**src/rtl/mem_arbiter_if.sv**
```systemverilog
// -----------------------------------------------------------------------------
// mem_arbiter_if
// Bus bundle for the CPU/DMA memory arbiter.
//   CPU side : cpu_address, cpu_wr_data, cpu_wr_enable -> arbiter
//              cpu_ce, cpu_rd_data                      <- arbiter
//   DMA side : dma_req, dma_address, dma_wr_data,
//              dma_wr_enable                            -> arbiter
//              dma_gnt, dma_ack, dma_rd_data            <- arbiter
//   Memory   : mem_address, mem_wr_data, mem_wr_enable  <- arbiter
//              mem_rd_data                              -> arbiter
// Modports: slave  = the arbiter itself
//           master = the environment (CPU, DMA engine and memory)
// -----------------------------------------------------------------------------
interface mem_arbiter_if;
   logic [15:0] cpu_address;
   logic [7:0]  cpu_wr_data;
   logic        cpu_wr_enable;
   logic        cpu_ce;
   logic [7:0]  cpu_rd_data;

   logic        dma_req;
   logic [15:0] dma_address;
   logic [7:0]  dma_wr_data;
   logic        dma_wr_enable;
   logic        dma_gnt;
   logic        dma_ack;
   logic [7:0]  dma_rd_data;

   logic [15:0] mem_address;
   logic [7:0]  mem_wr_data;
   logic        mem_wr_enable;
   logic [7:0]  mem_rd_data;

   modport slave (
      input  cpu_address, cpu_wr_data, cpu_wr_enable,
      input  dma_req, dma_address, dma_wr_data, dma_wr_enable,
      input  mem_rd_data,
      output cpu_ce, cpu_rd_data,
      output dma_gnt, dma_ack, dma_rd_data,
      output mem_address, mem_wr_data, mem_wr_enable
   );

   modport master (
      output cpu_address, cpu_wr_data, cpu_wr_enable,
      output dma_req, dma_address, dma_wr_data, dma_wr_enable,
      output mem_rd_data,
      input  cpu_ce, cpu_rd_data,
      input  dma_gnt, dma_ack, dma_rd_data,
      input  mem_address, mem_wr_data, mem_wr_enable
   );
endinterface

```
**src/rtl/mem_arbiter.sv**
```systemverilog
// -----------------------------------------------------------------------------
// mem_arbiter
// Shares one single-port synchronous memory between a CPU (which can be
// frozen through cpu_ce) and a DMA engine that transfers bursts of beats.
// The CPU owns the bus by default; a DMA request takes the bus for up to
// MAX_BURST beats, then a RELEASE cycle re-presents the CPU address so the
// CPU sees correct read data the moment it is un-frozen.
//
// Ports:
//   clk     - rising-edge clock
//   resetn  - synchronous, active-low reset
//   bus     - mem_arbiter_if.slave (CPU, DMA and memory signals)
// Parameters:
//   MAX_BURST - max consecutive DMA beats per grant (1..255)
// Build option:
//   ARB_DMA_WR_EN - when defined, DMA beats may write memory; otherwise DMA
//                   beats are read-only and dma_wr_enable is ignored.
// -----------------------------------------------------------------------------
module mem_arbiter #(
   parameter int unsigned MAX_BURST = 4
) (
   input  logic           clk,
   input  logic           resetn,
   mem_arbiter_if.slave   bus
);

   localparam int unsigned CNT_W = $clog2(MAX_BURST + 1);
   // Counter value when the beat being accepted is beat number MAX_BURST.
   localparam logic [CNT_W-1:0] LAST_CNT = CNT_W'(MAX_BURST - 1);

   typedef enum logic [2:0] {
      CPU_OWN  = 3'b001,
      DMA_XFER = 3'b010,
      RELEASE  = 3'b100
   } state_t;

   state_t           state;
   logic [CNT_W-1:0] burst_cnt;
   logic             cpu_ce_q;
   logic             dma_gnt_q;
   logic             dma_ack_q;
   logic             dma_wr_gated;

`ifdef ARB_DMA_WR_EN
   assign dma_wr_gated = bus.dma_wr_enable & bus.dma_req;
`else
   logic dma_wr_unused;
   assign dma_wr_unused = bus.dma_wr_enable;
   assign dma_wr_gated  = 1'b0;
`endif

   // Ownership FSM; cpu_ce / dma_gnt are registered together with the state
   // so they are glitch-free decodes of the state.
   always_ff @(posedge clk) begin
      if (!resetn) begin
         state     <= CPU_OWN;
         burst_cnt <= '0;
         cpu_ce_q  <= 1'b1;
         dma_gnt_q <= 1'b0;
         dma_ack_q <= 1'b0;
      end else begin
         dma_ack_q <= (state == DMA_XFER) && bus.dma_req;
         case (state)
            CPU_OWN: begin
               burst_cnt <= '0;
               if (bus.dma_req) begin
                  state     <= DMA_XFER;
                  cpu_ce_q  <= 1'b0;
                  dma_gnt_q <= 1'b1;
               end
            end
            DMA_XFER: begin
               if (bus.dma_req) begin
                  burst_cnt <= burst_cnt + CNT_W'(1);
               end
               if (!bus.dma_req || (burst_cnt == LAST_CNT)) begin
                  state     <= RELEASE;
                  dma_gnt_q <= 1'b0;
               end
            end
            RELEASE: begin
               // dma_req deliberately ignored: the CPU always gets a cycle.
               state     <= CPU_OWN;
               burst_cnt <= '0;
               cpu_ce_q  <= 1'b1;
               dma_gnt_q <= 1'b0;
            end
            default: begin
               state     <= CPU_OWN;
               burst_cnt <= '0;
               cpu_ce_q  <= 1'b1;
               dma_gnt_q <= 1'b0;
            end
         endcase
      end
   end

   // Memory port steering.
   always_comb begin
      bus.mem_address   = bus.cpu_address;
      bus.mem_wr_data   = bus.cpu_wr_data;
      bus.mem_wr_enable = 1'b0;
      case (state)
         CPU_OWN: begin
            bus.mem_wr_enable = bus.cpu_wr_enable;
         end
         DMA_XFER: begin
            bus.mem_address   = bus.dma_address;
            bus.mem_wr_data   = bus.dma_wr_data;
            bus.mem_wr_enable = dma_wr_gated;
         end
         RELEASE: begin
            // Re-issue the CPU address with writes blocked; the frozen CPU's
            // strobe must not reach memory.
            bus.mem_wr_enable = 1'b0;
         end
         default: begin
            bus.mem_wr_enable = 1'b0;
         end
      endcase
   end

   assign bus.cpu_ce      = cpu_ce_q;
   assign bus.dma_gnt     = dma_gnt_q;
   assign bus.dma_ack     = dma_ack_q;
   assign bus.cpu_rd_data = bus.mem_rd_data;
   // Memory read data lags the address by one cycle, which is exactly the ack.
   assign bus.dma_rd_data = dma_ack_q ? bus.mem_rd_data : 8'h00;

endmodule

```
**src/flat_wrapper.sv**
```systemverilog
// flat-port wrapper written by rule: the top's interface ports become plain ports
module mem_arbiter_flat 
#(
   parameter int unsigned MAX_BURST = 4
)
  (clk, resetn, bus_cpu_address, bus_cpu_wr_data, bus_cpu_wr_enable, bus_dma_req, bus_dma_address, bus_dma_wr_data, bus_dma_wr_enable, bus_mem_rd_data, bus_cpu_ce, bus_cpu_rd_data, bus_dma_gnt, bus_dma_ack, bus_dma_rd_data, bus_mem_address, bus_mem_wr_data, bus_mem_wr_enable);
  mem_arbiter_if bus_i ();
  input  logic clk;
  input  logic resetn;
  input wire logic [$bits(bus_i.cpu_address)-1:0] bus_cpu_address;
  input wire logic [$bits(bus_i.cpu_wr_data)-1:0] bus_cpu_wr_data;
  input wire logic [$bits(bus_i.cpu_wr_enable)-1:0] bus_cpu_wr_enable;
  input wire logic [$bits(bus_i.dma_req)-1:0] bus_dma_req;
  input wire logic [$bits(bus_i.dma_address)-1:0] bus_dma_address;
  input wire logic [$bits(bus_i.dma_wr_data)-1:0] bus_dma_wr_data;
  input wire logic [$bits(bus_i.dma_wr_enable)-1:0] bus_dma_wr_enable;
  input wire logic [$bits(bus_i.mem_rd_data)-1:0] bus_mem_rd_data;
  output wire logic [$bits(bus_i.cpu_ce)-1:0] bus_cpu_ce;
  output wire logic [$bits(bus_i.cpu_rd_data)-1:0] bus_cpu_rd_data;
  output wire logic [$bits(bus_i.dma_gnt)-1:0] bus_dma_gnt;
  output wire logic [$bits(bus_i.dma_ack)-1:0] bus_dma_ack;
  output wire logic [$bits(bus_i.dma_rd_data)-1:0] bus_dma_rd_data;
  output wire logic [$bits(bus_i.mem_address)-1:0] bus_mem_address;
  output wire logic [$bits(bus_i.mem_wr_data)-1:0] bus_mem_wr_data;
  output wire logic [$bits(bus_i.mem_wr_enable)-1:0] bus_mem_wr_enable;
  assign bus_i.cpu_address = bus_cpu_address;
  assign bus_i.cpu_wr_data = bus_cpu_wr_data;
  assign bus_i.cpu_wr_enable = bus_cpu_wr_enable;
  assign bus_i.dma_req = bus_dma_req;
  assign bus_i.dma_address = bus_dma_address;
  assign bus_i.dma_wr_data = bus_dma_wr_data;
  assign bus_i.dma_wr_enable = bus_dma_wr_enable;
  assign bus_i.mem_rd_data = bus_mem_rd_data;
  assign bus_cpu_ce = bus_i.cpu_ce;
  assign bus_cpu_rd_data = bus_i.cpu_rd_data;
  assign bus_dma_gnt = bus_i.dma_gnt;
  assign bus_dma_ack = bus_i.dma_ack;
  assign bus_dma_rd_data = bus_i.dma_rd_data;
  assign bus_mem_address = bus_i.mem_address;
  assign bus_mem_wr_data = bus_i.mem_wr_data;
  assign bus_mem_wr_enable = bus_i.mem_wr_enable;
  mem_arbiter #(.MAX_BURST(MAX_BURST)) u_core (.clk(clk), .resetn(resetn), .bus(bus_i));
endmodule
```
**config.mk**
```make
export PLATFORM = asap7
export DESIGN_NAME = mem_arbiter_flat
export DESIGN_NICKNAME = d
export VERILOG_FILES = /design/src/rtl/mem_arbiter_if.sv /design/src/rtl/mem_arbiter.sv /design/src/flat_wrapper.sv
export SDC_FILE = /design/constraint.sdc
export NUM_CORES = 1
export LEC_CHECK = 0
export BUFFER_PORTS_ARGS = -buffer_cell BUFx2_ASAP7_75t_R
export CORE_AREA = 1 1 6.9 7.1
export CORNER = TC
export CTS_BUF_LIST = BUFx4_ASAP7_75t_R BUFx8_ASAP7_75t_R
export CTS_CLUSTER_SIZE = 12
export DETAILED_ROUTE_END_ITERATION = 8
export DIE_AREA = 0 0 7.9 8.1
export GPL_TIMING_DRIVEN = 1
export HOLD_SLACK_MARGIN = 3.0
export PLACE_DENSITY = 0.8
export SYNTH_ARGS = -nofsm -noshare
export SYNTH_HDL_FRONTEND = slang
export SYNTH_SLANG_ARGS = --single-unit
```
**constraint.sdc**
```tcl
# times in ps, capacitances in fF
create_clock -name clk -period 220 [get_ports clk]
set_clock_uncertainty 20 [all_clocks]
set_input_delay 22 -clock clk [delete_from_list [all_inputs] [get_ports clk]]
set_output_delay 22 -clock clk [all_outputs]
set_load 3 [all_outputs]
```
# [Word level (Yosys, flattened, before mapping)]
# Cells that the tools add are included.
[classes] n_addsub=1 n_eq_ne=5 muxes=12 bitwise_logic=1 n_reduce_logical=6
[ops] op="$mux 16" n=1
[ops] op="$mux 8" n=2
[ops] op="$eq 3x2->1 const B" n=2
[ops] op="$mux 3" n=2
[ops] op="$pmux 3 s2" n=1
[ops] op="$reduce_and 2->1" n=3
[ops] op="$mux 1" n=4
[ops] op="$ne 2x2->1 const B" n=2
[ops] op="$pmux 1 s2" n=2
[ops] op="$add 3x1->3 const B" n=1
[ops] op="$eq 3x1->1 const B" n=1
[ops] op="$logic_and 1x1->1" n=1
[ops] op="$logic_not 1->1" n=1
[ops] op="$logic_or 1x1->1" n=1
[ops] op="$not 1->1" n=1
[totals] register_bits=9 inputBits=61 output_inout_bits=44 elab_cells=30

# [Depth between registers and ports, before layout]
# Gate-level depths: netlist (run 1).
[depth] word_depth=4 depth_mapped=5 mapped_depth_nobuf=3

# [Worst setup path after synthesis (run 1)]
# OpenSTA, ideal clock, no wires.
[synth_timing] path_kind="reg2out" startpoint="register, netlist name u_core.bus.dma_gnt" endpoint="output bus_mem_address[12]" t_arrival_ps=184.2 required_time_ps=178.0 setup_slack_ps=-6.2 path_stages_with_launch=5 path_buffers=1 cell_sequence="DFFHQNx1 -> INVx2 -> BUFx2 -> AND4x1 -> AO21x2"
[synth_lines] element="end: declaration" line_no="flat_wrapper.sv:23" text="output wire logic [$bits(bus_i.mem_address)-1:0] bus_mem_address;"

# [Final worst setup path (run 1)]
[layout_timing] startpoint="register u_core.state[0]" endpoint="output bus_mem_address[9]"
[layout_via] elab_chain_len=2
[layout_rtl] element="start: declaration" line_no="mem_arbiter.sv:37" text="state_t state;"
[layout_rtl] element="start signal: assignment" line_no="mem_arbiter.sv:56" text="state <= CPU_OWN;"
[layout_rtl] element="start signal: assignment" line_no="mem_arbiter.sv:67" text="state <= DMA_XFER;"
[layout_rtl] element="start signal: assignment" line_no="mem_arbiter.sv:77" text="state <= RELEASE;"
[layout_rtl] element="$eq 3x2->1" line_no="mem_arbiter.sv:103" text="case (state)"
[layout_rtl] element="$mux 16" line_no="mem_arbiter.sv:103"
# No other way between the ends.

==> results of run 1 <==
[cells in the final DEF, fill, tap and decap left out]
cell type	synthesis	final
BUFx2	16	93
AND4x1	26	26
AO21x2	20	20
BUFx6f	3	17
AND2x2	10	9
BUFx3	0	8
DFFHQNx1	8	8
AND3x1	6	6
INVx1	4	4
AO21x1	4	4
OA211x2	4	4
OAI21x1	3	3
BUFx4	0	3
INVx2	1	1
INVx4	1	1
OR3x2	1	1
AND2x4	0	1
NOR2x1	1	1
NAND2x1	1	1
AOI211x1	1	1
XNOR2x2	1	1
AOI21x1	1	1
[per-layer routing]
metal	wire, um	vias up	track usage (%)
M1	-	612	-
M2	127	703	16.4
M3	171	125	13.5
M4	64	63	3.30
M5	51	0	5.93
M6	0	0	0
M7	0	-	0
[logic make-up (layout without fill, tap and decap cells)]
family	after synthesis	count (layout)	share of synthesized area, %
compound gates	33	33	28.6
xor+xnor	1	1	1.31
buf+inv	25	127	15.7
flops	8	8	19.0
simple gates	45	45	35.4
[state kept, by name, indices dropped and copies added, names as in the netlist]
| signal | flops |
|---|---|
| u_core.burst_cnt | 3 |
| u_core.bus.cpu_ce | 1 |
| u_core.bus.dma_ack | 1 |
| u_core.bus.dma_gnt | 1 |
| u_core.state | 2 |
[worst paths after layout]
check                                                        end  slack [ps]  depth (start not counted)
worst max-delay path                          bus_mem_address[9]         -56                          5
worst min-delay path               u_core.bus.dma_ack$_SDFF_PN0_           5                          3
worst max register to register  u_core.burst_cnt[1]$_SDFFE_PN0P_           6                          3
worst min register to register  u_core.burst_cnt[1]$_SDFFE_PN0P_          48                          2
[power breakdown]
group	total (mW)	switching, mW	leakage, nW	internal [mW]
Combinational	0.0867	0.0371	20.2	0.0496
Clock	0.0379	0.0135	0.358	0.0243
Sequential	0.0465	0.00138	1.76	0.0451
[critical path, delay by kind of cell, from the launching register on]
family	cells	cell delay, ps
AO/OA/AOI/OAI	1	24
buffers and inverters	3	59
flip-flops	1	66
AND/OR/NAND/NOR	1	38
[layout make-up]
cell class	instances	area, sq um	share of cell area, %
timing repair buffer	118	9.96	44.8
multi-input combinational	79	8.05	36.2
sequential	8	2.33	10.5
tap	44	1.28	5.77
inverter	6	0.321	1.44
clock buffer	3	0.306	1.38
[per-stage QoR]
stage / hold slack, ps / setup TNS [ps] / power (mW) / setup slack, ps
after detailed placement: 22.8 / -126 / 0.124 / -6.25
final: 5.26 / -1319 / 0.171 / -55.7
after floorplan: -3.72 / 0 / 0.0903 / 0.691
after global placement: 23.1 / -101 / 0.124 / -4.99
after CTS: 4.72 / -1327 / 0.170 / -56.0
after global routing: 5.48 / -1433 / 0.177 / -60.7
[repair_timing]
action / 4_1_cts / 5_1_grt
setup buffers: 1 / 2
endpoints found under the hold margin: 7 / 0
hold buffers: 3 / 0
endpoints found under the setup margin: 25 / 27
gates resized for setup: 26 / 2
pin swaps: 0 / 1
==> flow_summary.yaml, run 1 <==
status:
  status: "complete, but fails checks"
  violations: "negative setup slack"
placement:
  port_buffers: 103
  placed_cells: 250
  dp_hpwl_um: 332
  place_area_sq_um: 20.5
  gp_congestion: 0.515
global_route:
  grt_max_degree: 29
  grt_pass1_wl_um: 648
  overflow: 0
  grt_pass1_vias: 1436
  track_usage_pct: 7.84
route:
  drc: 0
  ant_nets: 0
  drt_iter0_markers: 18
  drt_wl_total_um: 415
  vias: 1503
  first_pass_iters: 2
  post_drt_wl_per_cell_um: 1.61
  vias_per_cell: 5.83
floorplanning:
  die-area_sq_um: 64.0
  die_x_um: 7.90
  dieHeight_um: 8.10
  core-area_sq_um: 34.6
  io_pins: 105
  initial_core_util_pct: 35.4
  rows: 22
clocking:
  h-tree-depth: 1
  numCtsBuffers: 3
  clkTransAtPathRegs_ps: 13
  cts_root_buffer: "BUFx4"
  cts_tree: "done"
  clock_path_buffers: 2
  worstSkewPairLatency_ps: 46
  cts.sinks: 8
timing:
  setup_viol: 25
  period_minus_slack_ps: 276
  tightest_slew_ps: 61.9
  rsz0062_at_grt: "yes"
  final_max_slew_viol_count: 0
  setup_ws_ps: -55.7
  hold_viol: 0
  clock.fmax_mhz: 3630
  slew-limit-headroom_pct: 80.6
  min_period_over_period_pct: 125
final_layout:
  final_area_sq_um: 22.2
  antennaDiodeCount: 0
  area_delta_synth_final_pct: 81.7
  fin_nets: 277
  final_util_pct: 64.2
  drive_gt1_share_pct: 74.3
  fill_cells: 213
  final_cells: 258
yosys:
  yosys.area.top_type_share_pct: 21.7
  async_flop_share_pct: 0
  yosysMostFrequentCell: "AND4x1"
  synth.area.top_cells: "AND4x1 22%, DFFHQNx1 19%, AO21x2 17%, BUFx2 9.5%, AND2x2 7.1%"
  seq_area_frac_synth_pct: 19.0
  ys_types: 19
  syn_area_sq_um: 12.2
  yosys.area.top_type: "AND4x1"
  ys_seq_elements: 8
  synth_commonest_cells: "26 x AND4x1, 20 x AO21x2, 16 x BUFx2"
  synth_flop_cell: "DFFHQNx1"
  syn-num-nets: 173
  yosys_warnings: 1
  synthCells: 112
  synth.avg_cell_area_sq_um: 0.109
setup_path:
  r2r_start: "u_core.state[0]$_SDFFE_PN1P_"
  crit_path_max_fanout: 6
  end_kind: "primary output"
  critPathKind: "reg2out"
  cp_cell_sequence: "INVx4 > OR3x2 > BUFx3 > AO21x2 > BUFx2"
  startpoint: "u_core.state[0]$_SDFFE_PN1P_"
  cp_slowest_cell: "DFFHQNx1"
  worstPathRequired_ps: 178
  cp-start-kind: "register"
  critical_path_arrival_ps: 234
  slowest_delay_ps: 66
power_and_ir_drop:
  p_leak_nw: 22.3
  peakVddDrop_uv: 4520
  p_per_area_nw_per_um2: 7690
min_path:
  holdCritPathClass: "in2reg"
  min_from: "bus_dma_req"
run:
  max_cap_violations: 0
Note: power is estimated with default switching activity, not from simulation.
==> inputs of run 2 (changes only) <==
--- a/config.mk
+++ b/config.mk
@@ -7,10 +7,10 @@
 export LEC_CHECK = 0
 export BUFFER_PORTS_ARGS = -buffer_cell BUFx2_ASAP7_75t_R
-export CORE_AREA = 1 1 6.9 7.1
+export CORE_AREA = 3 3 8.9 9.1
 export CORNER = TC
 export CTS_BUF_LIST = BUFx4_ASAP7_75t_R BUFx8_ASAP7_75t_R
 export CTS_CLUSTER_SIZE = 12
 export DETAILED_ROUTE_END_ITERATION = 8
-export DIE_AREA = 0 0 7.9 8.1
+export DIE_AREA = 0 0 11.9 12.1
 export GPL_TIMING_DRIVEN = 1
 export HOLD_SLACK_MARGIN = 3.0
--- a/constraint.sdc
+++ b/constraint.sdc
@@ -4,3 +4,3 @@
 set_input_delay 22 -clock clk [delete_from_list [all_inputs] [get_ports clk]]
 set_output_delay 22 -clock clk [all_outputs]
-set_load 3 [all_outputs]
+set_load 2 [all_outputs]
==> flow_summary.yaml, run 2 (synthesis results as in run 1) <==
setup_path:
  critical_path_arrival_ps: 230
  worstPathRequired_ps: 178
  reg2regPathDepth: 4
  reg2reg_slack_ps: 10
  r2r_end: "u_core.burst_cnt[1]$_SDFFE_PN0P_"
  critPathKind: "reg2out"
  cp-start-kind: "register"
  r2r_start: "u_core.state[0]$_SDFFE_PN1P_"
  crit_path_max_fanout: 10
  end_kind: "primary output"
  startpoint: "u_core.state[0]$_SDFFE_PN1P_"
route:
  first_pass_iters: 2
  vias: 1576
  drc: 0
  vias_per_cell: 6.13
  drt_wl_total_um: 661
  drt_iter0_markers: 73
  post_drt_wl_per_cell_um: 2.57
  ant_nets: 0
final_layout:
  biggestRegsByFlops: "u_core.burst_cnt: 3 flops, u_core.state: 2 flops"
  fill_cells: 200
  layout.cells.most_common: "BUFx2"
  drive_gt1_share_pct: 75.3
  antennaDiodeCount: 0
  largest_register_ffs: 3
  layout_common_cells: "80 x BUFx2, 26 x AND4x1, 26 x BUFx6f"
  top_register: "u_core.burst_cnt"
  fin_nets: 278
  area_delta_synth_final_pct: 89.8
floorplanning:
  die_x_um: 11.9
  io_pins: 105
  die-area_sq_um: 144
  initial_core_util_pct: 37.0
  dieHeight_um: 12.1
  core-area_sq_um: 33.1
  rows: 21
timing:
  clock.fmax_mhz: 3680
  min_period_over_period_pct: 123
  tightest_slew_ps: 63.5
  slew-limit-headroom_pct: 80.1
  setup_viol: 25
  rsz0062_at_grt: "yes"
  hold_viol: 0
  setup_ws_ps: -51.6
  fin_tns_setup_ps: -1208
  final_max_slew_viol_count: 0
  period_minus_slack_ps: 272
global_route:
  grt_pass1_wl_um: 888
  track_usage_pct: 5.15
  grt_max_degree: 29
  overflow: 0
  grt_pass1_vias: 1538
power_and_ir_drop:
  p_per_area_nw_per_um2: 7520
  p_leak_nw: 24.5
  peakVddDrop_uv: 4970
placement:
  dp_hpwl_um: 547
  port_buffers: 103
  place_ws_ps: -4.45
  gp_congestion: 0.474
clocking:
  numCtsBuffers: 3
  cts.sinks: 8
  worstSkewPairLatency_ps: 46
  h-tree-depth: 1
  cts_root_buffer: "BUFx4"
  clkTransAtPathRegs_ps: 12
  cts_tree: "done"
  clock_path_buffers: 2
min_path:
  min_from: "bus_dma_req"
  min_to: "u_core.bus.dma_ack$_SDFF_PN0_"
  holdPathStages: 3
  holdCritPathClass: "in2reg"
status:
  violations: "negative setup slack"
  status: "complete, but fails checks"
run:
  max_cap_violations: 0
run 2: how the worst max path moves through the flow:
stage	to	slack [ps]	cells after the start
4_1_cts	bus_mem_address[3]	-53	5
3_5_place_dp	bus_mem_address[4]	-4	5
3_3_place_gp	bus_mem_address[4]	-4	5
5_1_grt	bus_mem_address[12]	-58	5
6_report	bus_mem_address[12]	-52	5
2_1_floorplan	bus_mem_address[10]	3	4
run 2: report_power, final:
group,total [mW],switching (mW),internal [mW]
sequential,0.0464,0.00131,0.0451
clock,0.0380,0.0137,0.0243
combinational,0.0902,0.0350,0.0552
run 2: final cells by class:
type | count | area (sq um) | area share [%]
inverters | 6 | 0.335 | 1.44
multi-input cells | 79 | 8.11 | 34.9
flip-flops and latches | 8 | 2.33 | 10.0
clock buffers | 3 | 0.306 | 1.32
well taps | 42 | 1.22 | 5.27
repair buffers | 119 | 10.9 | 47.1
run 2: per-stage QoR:
| step | cell area, sq um | cells | utilization [%] | power [mW] | hold WS [ps] |
|---|---|---|---|---|---|
| finish | 23.2 | 257 | 70.3 | 0.175 | 5.62 |
| global route | 23.2 | 257 | 70.3 | 0.181 | 5.36 |
| CTS | 22.5 | 255 | 68.2 | 0.171 | 4.67 |
| detailed placement | 20.4 | 247 | 61.7 | 0.120 | 23.0 |
| global placement | 20.4 | 247 | 61.7 | 0.120 | 22.8 |
| floorplan | 12.3 | 112 | - | 0.0851 | -3.72 |
run 2: per-layer routing:
metal | wire length (um) | vias to the layer above | track usage, %
M3 | 251 | 137 | 8.30
M4 | 87 | 89 | 3.84
M1 | - | 614 | -
M6 | 0 | 0 | 0
M5 | 161 | 0 | 7.44
M2 | 162 | 736 | 6.65
M7 | 0 | - | 0
run 2: what timing repair did:
action | CTS | global route
hold endpoints to repair | 6 | 0
setup endpoints to repair | 26 | 40
resized for setup | 40 | 17
hold buffers | 3 | 0
pin swaps | 0 | 1
setup buffers | 2 | 1
gates cloned | 1 | 1
run 2: critical path, cell delays in order (launching register included):
cell	delay (ps)
DFFHQNx1	63
INVx4	10
OR3x2	41
BUFx6f	25
AO21x2	26
BUFx6f	18
==> inputs of run 3 (changes only) <==
Settings changed: CTS_BUF_LIST BUFx4_ASAP7_75t_R BUFx8_ASAP7_75t_R to BUFx8_ASAP7_75t_R, MAX_ROUTING_LAYER set to M5.
==> flow_summary.yaml, run 3 (synthesis results as in run 1) <==
status:
  status: "complete, but fails checks"
  violations: "negative setup slack"
clocking:
  cts_tree: "done"
  h-tree-depth: 1
  cts.sinks: 8
  numCtsBuffers: 3
  clkTransAtPathRegs_ps: 10
  clock_path_buffers: 2
  worstSkewPairLatency_ps: 41
  cts_root_buffer: "BUFx8"
route:
  drc: 0
  post_drt_wl_per_cell_um: 2.51
  drt_wl_total_um: 642
  vias: 1578
  ant_nets: 0
  drt_iter0_markers: 77
  first_pass_iters: 2
  vias_per_cell: 6.16
timing:
  hold_viol: 0
  tightest_slew_ps: 64.9
  rsz0062_at_grt: "yes"
  setup_ws_ps: -47.6
  slew-limit-headroom_pct: 79.7
  period_minus_slack_ps: 268
  min_period_over_period_pct: 122
  clock.fmax_mhz: 3740
  setup_viol: 25
  final_max_slew_viol_count: 0
final_layout:
  layout.cells.most_common: "BUFx2"
  biggestRegsByFlops: "u_core.burst_cnt: 3 flops, u_core.state: 2 flops"
  fin_nets: 277
  area_delta_synth_final_pct: 88.0
  layout_common_cells: "84 x BUFx2, 26 x AND4x1, 23 x BUFx6f"
  drive_gt1_share_pct: 74.8
  top_register: "u_core.burst_cnt"
  final_cells: 256
  final_area_sq_um: 23.0
  largest_register_ffs: 3
  antennaDiodeCount: 0
  final_util_pct: 69.6
setup_path:
  slowest_delay_ps: 62
  crit_top_cell: "BUFx6f"
  cp_cell_sequence: "INVx4 > OR3x2 > BUFx6f > AO21x2 > BUFx6f"
  cp-start-kind: "register"
  reg2regPathDepth: 4
  critPathKind: "reg2out"
  worstPathRequired_ps: 178
  crit_path_max_fanout: 10
  critical_path_arrival_ps: 226
  end_kind: "primary output"
  cp_slowest_cell: "DFFHQNx1"
placement:
  place_ws_ps: -4.33
  dp_hpwl_um: 552
  place_area_sq_um: 20.5
  gp_congestion: 0.520
  port_buffers: 103
  placed_cells: 247
floorplanning:
  dieHeight_um: 12.1
  rows: 21
  die_x_um: 11.9
  die-area_sq_um: 144
  initial_core_util_pct: 37.0
  io_pins: 105
  core-area_sq_um: 33.1
min_path:
  holdCritPathClass: "in2reg"
  holdPathStages: 3
global_route:
  grt_pass1_vias: 1500
  grt_max_degree: 29
  track_usage_pct: 6.67
  grt_pass1_wl_um: 890
  overflow: 0
power_and_ir_drop:
  p_leak_nw: 24.0
  peakVddDrop_uv: 6050
  p_per_area_nw_per_um2: 8470
run:
  max_cap_violations: 0
==> run 3: changes by cell type in the layout (fill, tap and decap cells not counted) <==
cell | before | now
BUFx2 | 80 | 84
BUFx4 | 3 | 0
BUFx6f | 26 | 23
BUFx8 | 0 | 3
BUFx3 | 12 | 10
AND3x2 | 0 | 1
AND3x4 | 1 | 0
INVx1 | 3 | 4
INVx2 | 2 | 1
==> run 3: metrics by stage <==
stage	hold WS (ps)	TNS, ps	total power, mW
after floorplan	-3.72	0	0.0851
after global placement	22.8	-51.7	0.120
after detailed placement	23.2	-58.6	0.121
after CTS	10.0	-1093	0.196
after global routing	11.5	-1262	0.201
final	10.2	-1118	0.195
==> run 3: repair_timing <==
item,in CTS,in global routing
hold buffers,4,0
endpoints found under the setup margin,25,25
pin swaps,0,1
resized for setup,44,2
setup buffers,2,1
cloned,1,0
hold endpoints to repair,5,0
==> run 3: final timing paths <==
check                                         from                               end  slack [ps]
setup reg to reg      u_core.state[0]$_SDFFE_PN1P_  u_core.burst_cnt[1]$_SDFFE_PN0P_           4
hold reg to reg   u_core.burst_cnt[1]$_SDFFE_PN0P_  u_core.burst_cnt[1]$_SDFFE_PN0P_          48
hold / removal                         bus_dma_req     u_core.bus.dma_ack$_SDFF_PN0_          10
setup / recovery      u_core.state[0]$_SDFFE_PN1P_                bus_mem_wr_data[0]         -48
==> run 3: worst max-delay path, delay by kind of cell (launching register included) <==
family          cells  cell delay [ps]
simple gates        1               41
compound gates      1               26
buf+inv             3               53
flops               1               62
==> run 3: final cells by class <==
| type | count | area (sq um) |
|---|---|---|
| Clock buffer | 3 | 0.525 |
| Fill cell | 191 | 10.0 |
| Tap cell | 42 | 1.22 |
| Multi-Input combinational cell | 79 | 8.00 |
| Inverter | 6 | 0.321 |
| Timing Repair Buffer | 118 | 10.6 |
| Sequential cell | 8 | 2.33 |
==> run 3: where the power goes <==
| group | switching (mW) | internal, mW |
|---|---|---|
| Sequential | 0.00129 | 0.0453 |
| Clock | 0.0154 | 0.0460 |
| Combinational | 0.0341 | 0.0530 |
| Total | 0.0508 | 0.144 |
==> run 3: per-layer routing <==
| metal | wire length (um) | part of all wire [%] | up-vias | track usage, % |
|---|---|---|---|---|
| M7 | 0 | 0 | - | - |
| M6 | 0 | 0 | 0 | - |
| M5 | 132 | 21 | 0 | 5.84 |
| M4 | 62 | 9.7 | 89 | 2.46 |
| M3 | 269 | 42 | 132 | 9.48 |
| M2 | 178 | 28 | 745 | 7.74 |
| M1 | - | - | 612 | - |
